## config.mk

```make
export PLATFORM = ihp-sg13g2
export DESIGN_NAME = sl_arb2_ctrl
export DESIGN_NICKNAME = d
export VERILOG_FILES = /design/src/rtl/sl_arb2_ctrl.sv
export SDC_FILE = /design/constraint.sdc
export NUM_CORES = 1
export LEC_CHECK = 0
export ABC_CLOCK_PERIOD_IN_PS = 3050
export BUFFER_PORTS_ARGS = -buffer_cell sg13g2_buf_2
export CORE_MARGIN = 24
export CORE_UTILIZATION = 44
export CTS_CLUSTER_DIAMETER = 120
export CTS_CLUSTER_SIZE = 4
export DETAILED_ROUTE_END_ITERATION = 10
export HOLD_SLACK_MARGIN = 0.12
export PLACE_DENSITY = 0.91
export SLEW_MARGIN = 20
export SYNTH_ARGS = -nofsm -noshare
export SYNTH_HDL_FRONTEND = slang
export SYNTH_SLANG_ARGS = --single-unit
```

## constraint.sdc

```tcl
create_clock -name clk -period 3.05 [get_ports clk]
set_clock_uncertainty 0.2 [all_clocks]
set_input_delay 0.305 -clock clk [delete_from_list [all_inputs] [get_ports clk]]
set_output_delay 0.305 -clock clk [all_outputs]
set_load 0.03 [all_outputs]
```

## src/rtl/sl_arb2_ctrl.sv

```systemverilog
// Two-master round-robin arbiter in front of a same-latency request port.
// Write and read channels arbitrate independently; read responses route back via a fixed-latency tag line.
module sl_arb2_ctrl #(
  parameter  int RD_LAT = 4,
  parameter  int ADDR_W = 16,
  parameter  int DATA_W = 32,
  localparam int OUT_W  = $clog2(RD_LAT + 2),
  localparam int REQ_W  = 2 * ADDR_W + DATA_W + 2,
  localparam int RES_W  = DATA_W + 1
) (
  input  logic             clk,
  input  logic             rst,
  input  logic [REQ_W-1:0] req_m0,
  output logic             wready_m0,
  output logic             rready_m0,
  output logic [RES_W-1:0] res_m0,
  input  logic [REQ_W-1:0] req_m1,
  output logic             wready_m1,
  output logic             rready_m1,
  output logic [RES_W-1:0] res_m1,
  output logic [REQ_W-1:0] req_down,
  input  logic [RES_W-1:0] res_down,
  output logic [OUT_W-1:0] rd_outst,
  output logic             err
);

  typedef struct packed {
    logic              wen;
    logic [ADDR_W-1:0] waddr;
    logic [DATA_W-1:0] wdata;
  } wreq_t;

  typedef struct packed {
    logic              ren;
    logic [ADDR_W-1:0] raddr;
  } rreq_t;

  typedef struct packed {
    wreq_t wreq;
    rreq_t rreq;
  } req_t;

  typedef struct packed {
    logic              rvalid;
    logic [DATA_W-1:0] rdata;
  } res_t;

  typedef struct packed {
    logic vld;
    logic id;
  } tag_t;

  typedef enum logic {
    PRI_M0 = 1'b0,
    PRI_M1 = 1'b1
  } pri_e;

  localparam int DEPTH = RD_LAT + 1;

  req_t m0, m1, down_q;
  res_t rsp;
  pri_e w_ptr_q, w_ptr_d, r_ptr_q, r_ptr_d;
  logic w_gnt0, w_gnt1, r_gnt0, r_gnt1;
  tag_t [DEPTH-1:0] tags_q;
  tag_t push, head;
  logic hit;
  logic [OUT_W-1:0] outst_q;
  logic err_q;

  assign m0  = req_m0;
  assign m1  = req_m1;
  assign rsp = res_down;

  always_ff @(posedge clk or posedge rst) begin
    if (rst) begin
      w_ptr_q <= PRI_M0;
      r_ptr_q <= PRI_M0;
    end else begin
      w_ptr_q <= w_ptr_d;
      r_ptr_q <= r_ptr_d;
    end
  end

  // Pointer only moves on a contested cycle, handing priority to the loser.
  always_comb begin
    w_ptr_d = w_ptr_q;
    r_ptr_d = r_ptr_q;
    w_gnt0  = 1'b0;
    w_gnt1  = 1'b0;
    r_gnt0  = 1'b0;
    r_gnt1  = 1'b0;

    w_gnt0 = m0.wreq.wen && (!m1.wreq.wen || (w_ptr_q == PRI_M0));
    w_gnt1 = m1.wreq.wen && !w_gnt0;
    if (m0.wreq.wen && m1.wreq.wen) begin
      w_ptr_d = w_gnt0 ? PRI_M1 : PRI_M0;
    end

    r_gnt0 = m0.rreq.ren && (!m1.rreq.ren || (r_ptr_q == PRI_M0));
    r_gnt1 = m1.rreq.ren && !r_gnt0;
    if (m0.rreq.ren && m1.rreq.ren) begin
      r_ptr_d = r_gnt0 ? PRI_M1 : PRI_M0;
    end
  end

  assign wready_m0 = w_gnt0;
  assign wready_m1 = w_gnt1;
  assign rready_m0 = r_gnt0;
  assign rready_m1 = r_gnt1;

  always_ff @(posedge clk or posedge rst) begin
    if (rst) begin
      down_q <= '0;
    end else begin
      down_q.wreq <= w_gnt0 ? m0.wreq : (w_gnt1 ? m1.wreq : '0);
      down_q.rreq <= r_gnt0 ? m0.rreq : (r_gnt1 ? m1.rreq : '0);
    end
  end

  assign req_down = down_q;

  // Tag pushed at grant reaches the head exactly when the tree returns its data.
  assign push.vld = r_gnt0 | r_gnt1;
  assign push.id  = r_gnt1;
  assign head     = tags_q[DEPTH-1];

  always_ff @(posedge clk or posedge rst) begin
    if (rst) begin
      tags_q <= '0;
    end else begin
      tags_q <= {tags_q[DEPTH-2:0], push};
    end
  end

  assign hit    = rsp.rvalid && head.vld;
  assign res_m0 = (hit && !head.id) ? rsp : '0;
  assign res_m1 = (hit &&  head.id) ? rsp : '0;

  always_ff @(posedge clk or posedge rst) begin
    if (rst) begin
      err_q <= 1'b0;
    end else if (rsp.rvalid != head.vld) begin
      err_q <= 1'b1;
    end
  end

  assign err = err_q;

  // Every tag leaves the head one cycle after arriving there, so head.vld is the retire strobe.
  always_ff @(posedge clk or posedge rst) begin
    if (rst) begin
      outst_q <= '0;
    end else begin
      case ({push.vld, head.vld})
        2'b10:   outst_q <= outst_q + OUT_W'(1);
        2'b01:   outst_q <= outst_q - OUT_W'(1);
        default: outst_q <= outst_q;
      endcase
    end
  end

  assign rd_outst = outst_q;

endmodule

```

==> reports/metrics.yaml, run 1 <==
worst_setup_path:
  crit_top_cell: "buf_1"
  crit_slowest_cell: "dlygate4sd3_1"
  r2r_setup_slack_ps: 700
  cp-end-kind: "flop"
  slowest_delay_ps: 440
  startpoint_type: "input port"
  cp_max_fo: 8
  path_class: "in -> reg"
  worstPathArrival_ps: 2490
  crit_chain: "dlygate4sd3_1 -> buf_2 -> nand2b_1 -> and2_1 -> buf_1 -> buf_1 -> buf_1 -> buf_1 -> a22oi_1 -> dlygate4sd3_1 -> inv_1"
  required_ps: 3060
cells_and_area:
  diodes: 0
  syn2layout_area_growth_pct: 90.7
  drive_above_1_share_pct: 39.5
  fillers: 315
  nNetsFinal: 980
global_route:
  antenna_found_initial: 0
  grt_first_pass_wirelength_microns: 45800
  overflow: 0
  grt_pass1_vias: 4948
  track_usage_pct: 15.6
  grt_max_degree: 17
die:
  rows: 30
  die_h_microns: 167
  core_area_sq_um: 13400
  chipWidth_microns: 167
  dieArea_sq_um: 27800
  start_util_pct: 46.1
  nWellTaps: 0
  io_pins: 307
clock_network:
  clock-root-buffer: "buf_4"
  cts_hold_buffers: 137
  insertion_delay_ps: 330
  cts_resized: 0
  clkSlewWorstSetupHoldPaths_ps: 40
  clockBufferDepth: 2
  cts_buffers: 17
  cts.htree.levels: 4
  cts_setup_buffers: 0
  cts.sinks: 81
  cts_tree: "done"
power:
  p_leak_nw: 262
  max-vdd-ir-drop_mv: 5.29
  power.density_nw_per_um2: 307
timing:
  max_freq_mhz: 404
  finalHoldViolations: 0
  drv_fanout: 1
  worstMarginPinSlew_ps: 274
  rsz0062_at_grt: "false"
  finalMaxSlewViolations: 0
  hold_ws_ps: 156
  fin_tns_setup_ps: 0
  relSlewSlack_pct: 89.1
  setup_viol: 0
  min_period_over_period_pct: 81.1
  finalCriticalPeriod_ps: 2470
outcome:
  outcome: "complete, but fails checks"
  violations: "fanout limit"
route:
  vias: 5150
  ant_nets: 0
  first_iter_violations: 634
  wl_per_cell_microns: 43.0
  viasPerCell: 6.23
  first_pass_iters: 5
  drc: 0
  wirelength_microns: 35500
logic_synthesis:
  synth-seq-cells: 81
  yosys.area.top_type: "dfrbpq_1"
  synth_cell_type_count: 21
  synth_ff_type: "dfrbpq_1"
  ys_seq_area_share_pct: 64.1
  ys.warnings.count: 1
  synthTopCellsByArea: "dfrbpq_1, a22oi_1, and2_1"
  synth_area_sq_um: 6200
  yosysMostFrequentCell: "dfrbpq_1"
  syn-num-nets: 493
  avgSynthCellArea_sq_um: 19.0
  synthDominantCellAreaShare_pct: 64.1
  synth_common_cells: "dfrbpq_1, inv_1, and2_1"
  netlist_instances: 326
worst_hold_path:
  hold_class: "in -> async"
place:
  gp_congestion: 0.667
  portBuffers: 306
  hpwlAfterDp_microns: 19100
flow_run:
  max_cap_viol_count: 0
[registers in the layout, summed over array words and instances, names as in the netlist]
| register | cells |
|---|---|
| req_down | 66 |
| rd_outst | 3 |
| tags_q | 7 |
| w_ptr_q | 1 |
| err | 1 |
| head | 2 |
| r_ptr_q | 1 |
[path summary, 6_finish.rpt]
kind                                   from           end  cells after the start
max in group asynchronous               rst  req_down[40]                      5
worst max register to register      w_ptr_q  req_down[53]                      9
worst max-delay path             req_m0[65]  req_down[53]                     11
worst min-delay path                    rst  req_down[34]                      2
worst min register to register  rd_outst[1]   rd_outst[1]                      1
min in group clk                rd_outst[1]   rd_outst[1]                      1
[cells in the final DEF, fill, tap and decap left out, drive strengths merged]
| cell type | netlist | final |
|---|---|---|
| and3 | 1 | 1 |
| a21oi | 3 | 3 |
| xor2 | 1 | 1 |
| nor2 | 2 | 2 |
| and2 | 66 | 66 |
| xnor2 | 5 | 5 |
| nand2b | 2 | 2 |
| a21o | 1 | 1 |
| inv | 69 | 84 |
| nand2 | 3 | 3 |
| dlygate4sd3 | 0 | 146 |
| a22oi | 65 | 65 |
| or2 | 2 | 2 |
| dfrbpq | 81 | 81 |
| nor3 | 1 | 1 |
| nor2b | 2 | 2 |
| buf | 22 | 361 |
[power breakdown]
group / switching, mW / internal [mW] / total [mW]
clock network: 0.341 / 0.411 / 0.752
registers: 0.0823 / 1.67 / 1.75
logic: 0.620 / 0.501 / 1.12
total: 1.04 / 2.58 / 3.63
[logic make-up (layout without fill, tap and decap cells)]
kind of cell           after synthesis  count (layout)  share of synthesized area (%)
buffers and inverters               91             591                           10.8
AO/OA/AOI/OAI                       69              69                           12.2
AND/OR/NAND/NOR                     79              79                           11.5
flip-flops                          81              81                           64.1
XOR/XNOR                             6               6                           1.41
[layout make-up]
class / count / area (sq um) / area share (%)
timing repair buffer: 490 / 5440 / 46.0
sequential: 81 / 3970 / 33.6
multi-input combinational: 154 / 1560 / 13.2
clock buffer: 17 / 392 / 3.32
inverter: 69 / 376 / 3.18
clock inverter: 15 / 81.6 / 0.691
[metal layers]
metal / vias up / GRT usage (%) / routed length (microns)
Metal1: 2097 / - / -
Metal2: 2490 / 34.2 / 14200
Metal3: 531 / 25.8 / 16600
Metal4: 32 / 2.89 / 4240
Metal5: - / 0.476 / 473
[critical path, delay by kind of cell]
kind                   cells  cell delay, ps
buffers and inverters      8            1840
and+or+nand+nor            2             210
AOI/OAI and AO/OA          1             130
[per-stage QoR]
stage	std cells	setup WS [ps]	cell area, sq um	util, %	total power [mW]
after floorplan	326	933	6200	-	2.17
after global routing	826	565	11800	87.9	3.71
after detailed placement	648	1360	8960	66.6	2.48
final	826	576	11800	87.9	3.63
after CTS	817	866	11700	86.8	3.41
after global placement	648	1450	8960	66.6	2.45
(Power assumes the default switching activity.)
==> run 2, diff against run 1 <==
- ABC_AREA: not set -> 1
- ABC_CLOCK_PERIOD_IN_PS: 3050 -> 2300
- CORE_UTILIZATION: 44 -> 42
- PLACE_DENSITY: 0.91 -> 0.86
- clock period: 3.05 -> 2.3 ns (I/O delays scaled with it)
==> run 2 against run 1 <==
Against the previous run:
- the run still ends with fanout limit unresolved
- combinational power shrank 20%
- design area is 4.4% higher
- largest cell class unchanged
- synthesized cell count is 32% higher
- clock power grew 23%
- sequential cell count did not move
- synthesized area up 6.0%
==> reports/metrics.yaml, run 2 <==
timing:
  rsz0062_at_grt: "false"
  max_freq_mhz: 513
  finalHoldViolations: 0  # unchanged
  finalMaxSlewViolations: 0  # unchanged
  relSlewSlack_pct: 90.2  # +1.1 points
  drv_fanout: 1  # unchanged
  setup_viol: 0  # unchanged
  worstMarginPinSlew_ps: 246  # -27.4 ps
  fin_tns_setup_ps: 0  # unchanged
  finalCriticalPeriod_ps: 1950
  min_period_over_period_pct: 84.8
route:
  first_iter_violations: 416  # -34%
  metal2Wirelength_microns: 15000  # +5.5%
  ant_nets: 0  # unchanged
  vias: 5089  # -1.2%
  routed-wl-metal3_microns: 12300  # -26%
  wirelength_microns: 29500  # -17%
  wl_metal4_microns: 2240  # -47%
  viasPerCell: 5.41  # -13%
  drc: 0  # unchanged
  wl_per_cell_microns: 31.4  # -27%
  first_pass_iters: 5  # unchanged
global_route:
  overflow: 0  # unchanged
  antenna_found_initial: 0  # unchanged
  grt_first_pass_wirelength_microns: 42600  # -6.9%
  grt_max_degree: 17  # unchanged
  track_usage_pct: 12.9  # -2.6 points
  grt_pass1_vias: 4920  # -0.57%
die:
  io_pins: 307  # unchanged
  core_area_sq_um: 15100  # +12%
  die_h_microns: 173  # +3.8%
  start_util_pct: 43.5  # -2.6 points
  chipWidth_microns: 173  # +3.8%
  rows: 32  # +6.7%
  dieArea_sq_um: 29900  # +7.8%
  nWellTaps: 0  # unchanged
logic_synthesis:
  synth_cell_type_count: 19  # -9.5%
  ys_seq_area_share_pct: 60.4  # -3.7 points
  ys.warnings.count: 1  # unchanged
  avgSynthCellArea_sq_um: 15.2  # -20%
  synth_ff_type: "dfrbpq_1"
  synth_common_cells: "inv_1, dfrbpq_1, nand2_1"
  syn-num-nets: 598  # +21%
  yosys.area.top_type: "dfrbpq_1"
  synthTopCellsByArea: "dfrbpq_1, o21ai_1, inv_1"
  synth-seq-cells: 81  # unchanged
  yosysMostFrequentCell: "inv_1"
  synth_area_sq_um: 6570  # +6.0%
  netlist_instances: 431  # +32%
  synthDominantCellAreaShare_pct: 60.4  # -3.7 points
cells_and_area:
  drive_above_1_share_pct: 34.9  # -4.6 points
  design_area_sq_um: 12300  # +4.4%
  nNetsFinal: 1094  # +12%
  diodes: 0  # unchanged
  largest_reg_flops: 66  # unchanged
  layout_commonest_cell: "buf_2"
  syn2layout_area_growth_pct: 87.8
  most-common-layout-cells: "buf_2, dlygate4sd3_1, inv_1"
power:
  clockPowerShare_pct: 23.6  # +2.9 points
  max-vdd-ir-drop_mv: 5.27  # -0.32%
  power_frac_seq_pct: 53.5  # +5.1 points
  switchingPower_mw: 0.892  # -14%
  power.density_nw_per_um2: 319  # +3.8%
  p_int_mw: 3.04  # +18%
  switching_share_pct: 22.7  # -6.1 points
  p_leak_nw: 323  # +23%
  comb_power_share_pct: 22.8  # -8.1 points
place:
  hpwlAfterDp_microns: 19700  # +3.4%
  gp_congestion: 0.652  # -2.2%
  portBuffers: 306  # unchanged
  place_area_sq_um: 9430  # +5.2%
clock_network:
  cts_resized: 0  # unchanged
  cts_tree: "done"
  cts.htree.levels: 4  # unchanged
  insertion_delay_ps: 330  # about the same
  clock-root-buffer: "buf_4"
  cts_buffers: 17  # unchanged
  clockBufferDepth: 2  # unchanged
  clkSlewWorstSetupHoldPaths_ps: 30  # about the same
  cts.sinks: 81  # unchanged
worst_setup_path:
  required_ps: 1870  # -1190 ps
  worstPathArrival_ps: 1520  # -970 ps
  cp_max_fo: 8  # unchanged
  startpoint_type: "input port"
  cp-end-kind: "output pin"
  path_class: "in -> out"
flow_run:
  max_cap_viol_count: 0  # unchanged
outcome:
  violations: "fanout limit"
  outcome: "complete, but fails checks"
worst_hold_path:
  hold_class: "reg -> reg"
## run 2: cell count changes after synthesis, moves of 3 or more
| cell | before | now |
|---|---|---|
| inv_1 | 69 | 106 |
| nand2_1 | 3 | 71 |
| a22oi_1 | 65 | 0 |
| o21ai_1 | 0 | 68 |
| and2_1 | 66 | 0 |
| nor2_1 | 1 | 69 |
| buf_4 | 5 | 2 |
| xnor2_1 | 5 | 2 |
## run 2: final timing paths
check / start / slack [ps] / end / cells past startpoint
worst max-delay path: res_down[32] / 350 / res_m1[5] / 9
worst min-delay path: rd_outst[0] / 140 / rd_outst[0] / 1
worst max register to register: w_ptr_q / 590 / req_down[59] / 7
worst min register to register: rd_outst[0] / 140 / rd_outst[0] / 1
max in group asynchronous: rst / 900 / req_down[17] / 5
min in group asynchronous: rst / 450 / req_down[13] / 3
## run 2: cell families after synthesis
family / share of synthesized area, %
AND/OR/NAND/NOR: 16.9
buffers and inverters: 12.3
flip-flops: 60.4
AO/OA/AOI/OAI: 9.94
XOR/XNOR: 0.442
## run 2: cell type report
type | instances | area [sq um]
Inverter | 108 | 591
Clock buffer | 17 | 392
Multi-Input combinational cell | 223 | 1790
Sequential cell | 81 | 3970
Timing Repair Buffer | 496 | 5510
Fill cell | 492 | 2760
Clock inverter | 15 | 81.6
## run 2: power by group through the flow
stage,Sequential [mW],Combinational (mW),Clock [mW]
floorplan,2.24,0.217,0
global placement,2.11,0.626,0
detailed placement,2.12,0.642,0
CTS,2.10,0.859,0.924
global route,2.11,0.947,1.00
finish,2.10,0.898,0.928
## run 2: critical path, stage by stage
cell and delay, ps:
dlygate4sd3_1 360, buf_2 80, nand2_1 80, nor2b_1 100, inv_1 110, buf_1 150, buf_1 160, nor2_1 100
buf_2 140
## run 2: timing repair
| item | in CTS | in global routing |
|---|---|---|
| hold buffers | 149 | 0 |
| hold endpoints to repair | 85 | 0 |
| setup buffers | 0 | 0 |
## run 2: routing by layer
layer / track usage (%) / vias up / share of wire [%]
Metal4: 1.05 / 2 / 7.6
Metal3: 18.5 / 335 / 42
Metal1: - / 2336 / -
Metal2: 34.0 / 2416 / 51
Metal5: 0 / - / 0.0068
## run 2: per-stage QoR
stage | util [%] | setup slack (ps) | hold WS, ps | total power, mW | cells
2_1_floorplan | - | 258 | -16.4 | 2.46 | 431
3_3_place_gp | 62.4 | 841 | -14.6 | 2.74 | 759
3_5_place_dp | 62.4 | 741 | -15.8 | 2.76 | 759
4_1_cts | 81.7 | 356 | 122 | 3.88 | 940
5_1_grt | 81.7 | 242 | 173 | 4.06 | 940
6_report | 81.7 | 350 | 145 | 3.93 | 940
==> run 3, diff against run 2 <==
- ABC_CLOCK_PERIOD_IN_PS: 2300 -> 1800
- clock period: 2.3 -> 1.8 ns (I/O delays scaled with it)
==> run 3 against run 2 <==
Against the previous run:
- largest cell class unchanged
- sequential power up 28%
- clock power up 29%
- global-route usage down 0.22 points
- non-clock buffer count up 6
- via count up 1.5%
- core utilization up 0.58 points
- register-to-register slack worse by 470 ps
- count of clock-buffer cells in the layout unchanged
- first-iteration DRC count up 12%
- the flow finishes with violations (fanout limit, setup timing)
- sequential share of layout area down 0.23 points
- die area unchanged
- wire length up 2.2%
==> reports/metrics.yaml, run 3 (synthesized netlist as in run 2, its figures left out) <==
outcome:
  outcome: "complete, but fails checks"
  violations: "fanout limit, setup timing"
cells_and_area:
  design_area_sq_um: 12400  # +0.71%
  largest_reg_flops: 66  # unchanged
  nNetsFinal: 1100  # +0.55%
  most-common-layout-cells: "buf_2, dlygate4sd3_1, inv_1"
  diodes: 0  # unchanged
  stdcell_count: 946  # +0.64%
  drive_above_1_share_pct: 36.3  # +1.4 points
  layout_commonest_cell: "buf_2"
  syn2layout_area_growth_pct: 89.1
global_route:
  grt_max_degree: 17  # unchanged
  antenna_found_initial: 0  # unchanged
  overflow: 0  # unchanged
  grt_pass1_vias: 4873  # -0.96%
  grt_first_pass_wirelength_microns: 41600  # -2.3%
  track_usage_pct: 12.7  # -0.22 points
worst_setup_path:
  worstPathArrival_ps: 1830  # +310 ps
  crit_slowest_cell: "dlygate4sd3_1"
  startpoint_type: "input port"
  worstRegToRegCells: 7  # unchanged
  crit_chain: "dlygate4sd3_1 -> buf_2 -> inv_2 -> a21oi_2 -> nor2_2 -> buf_1 -> buf_1 -> nand2_1 -> o21ai_1 -> dlygate4sd3_1"
  slowest_delay_ps: 400  # +40 ps
  cp-end-kind: "flop"
  required_ps: 1820  # -50 ps
  cp_max_fo: 7  # -1
  path_class: "in -> reg"
die:
  core_area_sq_um: 15100  # unchanged
  die_h_microns: 173  # unchanged
  chipWidth_microns: 173  # unchanged
  dieArea_sq_um: 29900  # unchanged
  io_pins: 307  # unchanged
  nWellTaps: 0  # unchanged
  rows: 32  # unchanged
  start_util_pct: 43.5  # unchanged
route:
  viasPerCell: 5.46  # +0.81%
  wl_per_cell_microns: 31.9  # +1.5%
  first_iter_violations: 464  # +12%
  first_pass_iters: 5  # unchanged
  vias: 5163  # +1.5%
  wirelength_microns: 30200  # +2.2%
  ant_nets: 0  # unchanged
  drc: 0  # unchanged
clock_network:
  clock-root-buffer: "buf_4"
  cts.htree.levels: 4  # unchanged
  cts_buffers: 17  # unchanged
  insertion_delay_ps: 330  # about the same
  cts.sinks: 81  # unchanged
  clkSlewWorstSetupHoldPaths_ps: 40  # about the same
  cts_tree: "done"
  clockBufferDepth: 2  # unchanged
place:
  portBuffers: 306  # unchanged
  hpwlAfterDp_microns: 19800  # +0.40%
  place_area_sq_um: 9430  # about the same
  placedCellCount: 759  # unchanged
  gp_congestion: 0.640  # -1.9%
worst_hold_path:
  hold_path_depth: 1  # unchanged
  hold_class: "reg -> reg"
timing:
  drv_fanout: 1  # unchanged
  relSlewSlack_pct: 90.5  # +0.33 points
  setup_viol: 3  # +3
  fin_ws_ps: -12.9  # -363 ps
  finalHoldViolations: 0  # unchanged
  max_freq_mhz: 552
  finalMaxSlewViolations: 0  # unchanged
  worstMarginPinSlew_ps: 238  # -8.20 ps
  finalCriticalPeriod_ps: 1810
  min_period_over_period_pct: 101
flow_run:
  max_cap_viol_count: 0  # unchanged
power:
  power.density_nw_per_um2: 407  # +28%
  finalPower_mw: 5.05  # +28%
  p_leak_nw: 319  # -1.1%
  max-vdd-ir-drop_mv: 11.3  # +110%
[run 3: changes by cell type in the layout (fill, tap and decap cells not counted), moves of 3 or more]
| cell | previous run | this run |
|---|---|---|
| inv_1 | 121 | 117 |
| buf_1 | 41 | 38 |
| buf_2 | 306 | 314 |
| inv_2 | 2 | 6 |
[run 3: repair_timing]
item                       CTS  global route
setup endpoints to repair    1            47
setup buffers                0             6
pin swaps                    0             2
hold endpoints to repair    98             1
hold buffers               151             1
resized for setup            1            11
gates cloned                 0             0
[run 3: worst paths after layout]
| path | startpoint | end | slack, ps |
|---|---|---|---|
| worst max-delay path | req_m0[65] | req_down[48] | -10 |
| worst min-delay path | rd_outst[0] | rd_outst[0] | 130 |
| worst max register to register | w_ptr_q | req_down[48] | 120 |
| worst min register to register | rd_outst[0] | rd_outst[0] | 130 |
| max in group asynchronous | rst | req_down[27] | 620 |
| min in group asynchronous | rst | req_down[64] | 310 |
[run 3: stage by stage]
stage | setup slack [ps] | TNS, ps | utilization [%] | hold slack, ps
floorplan | 431 | 0 | - | -16.4
global placement | 396 | 0 | 62.5 | -13.7
detailed placement | 314 | 0 | 62.5 | -15.8
CTS | 28.0 | 0 | 82.0 | 124
global route | -54.8 | -298 | 82.3 | 154
finish | -12.9 | -17.1 | 82.3 | 127
[run 3: per-layer routing]
layer / wire, microns / vias to the layer above / track usage (%) / part of all wire (%)
Metal5: 84 / - / 0 / 0.28
Metal4: 2700 / 8 / 1.51 / 8.9
Metal3: 12600 / 370 / 18.6 / 42
Metal2: 14800 / 2431 / 32.4 / 49
Metal1: - / 2354 / - / -
[run 3: cell type report]
class	instances	area (sq um)
fill	493	2680
sequential	81	3970
inverter	108	599
clock buffer	17	392
clock inverter	15	81.6
timing repair buffer	502	5570
multi-input combinational	223	1810
[run 3: worst max-delay path, delay by kind of cell]
kind            cells  cell delay (ps)
compound gates      2              140
buf+inv             6             1270
simple gates        2              240
[run 3: where the power goes]
group / internal, mW / switching, mW / total [mW]
combinational: 0.560 / 0.599 / 1.16
sequential: 2.63 / 0.0546 / 2.69
clock: 0.695 / 0.506 / 1.20
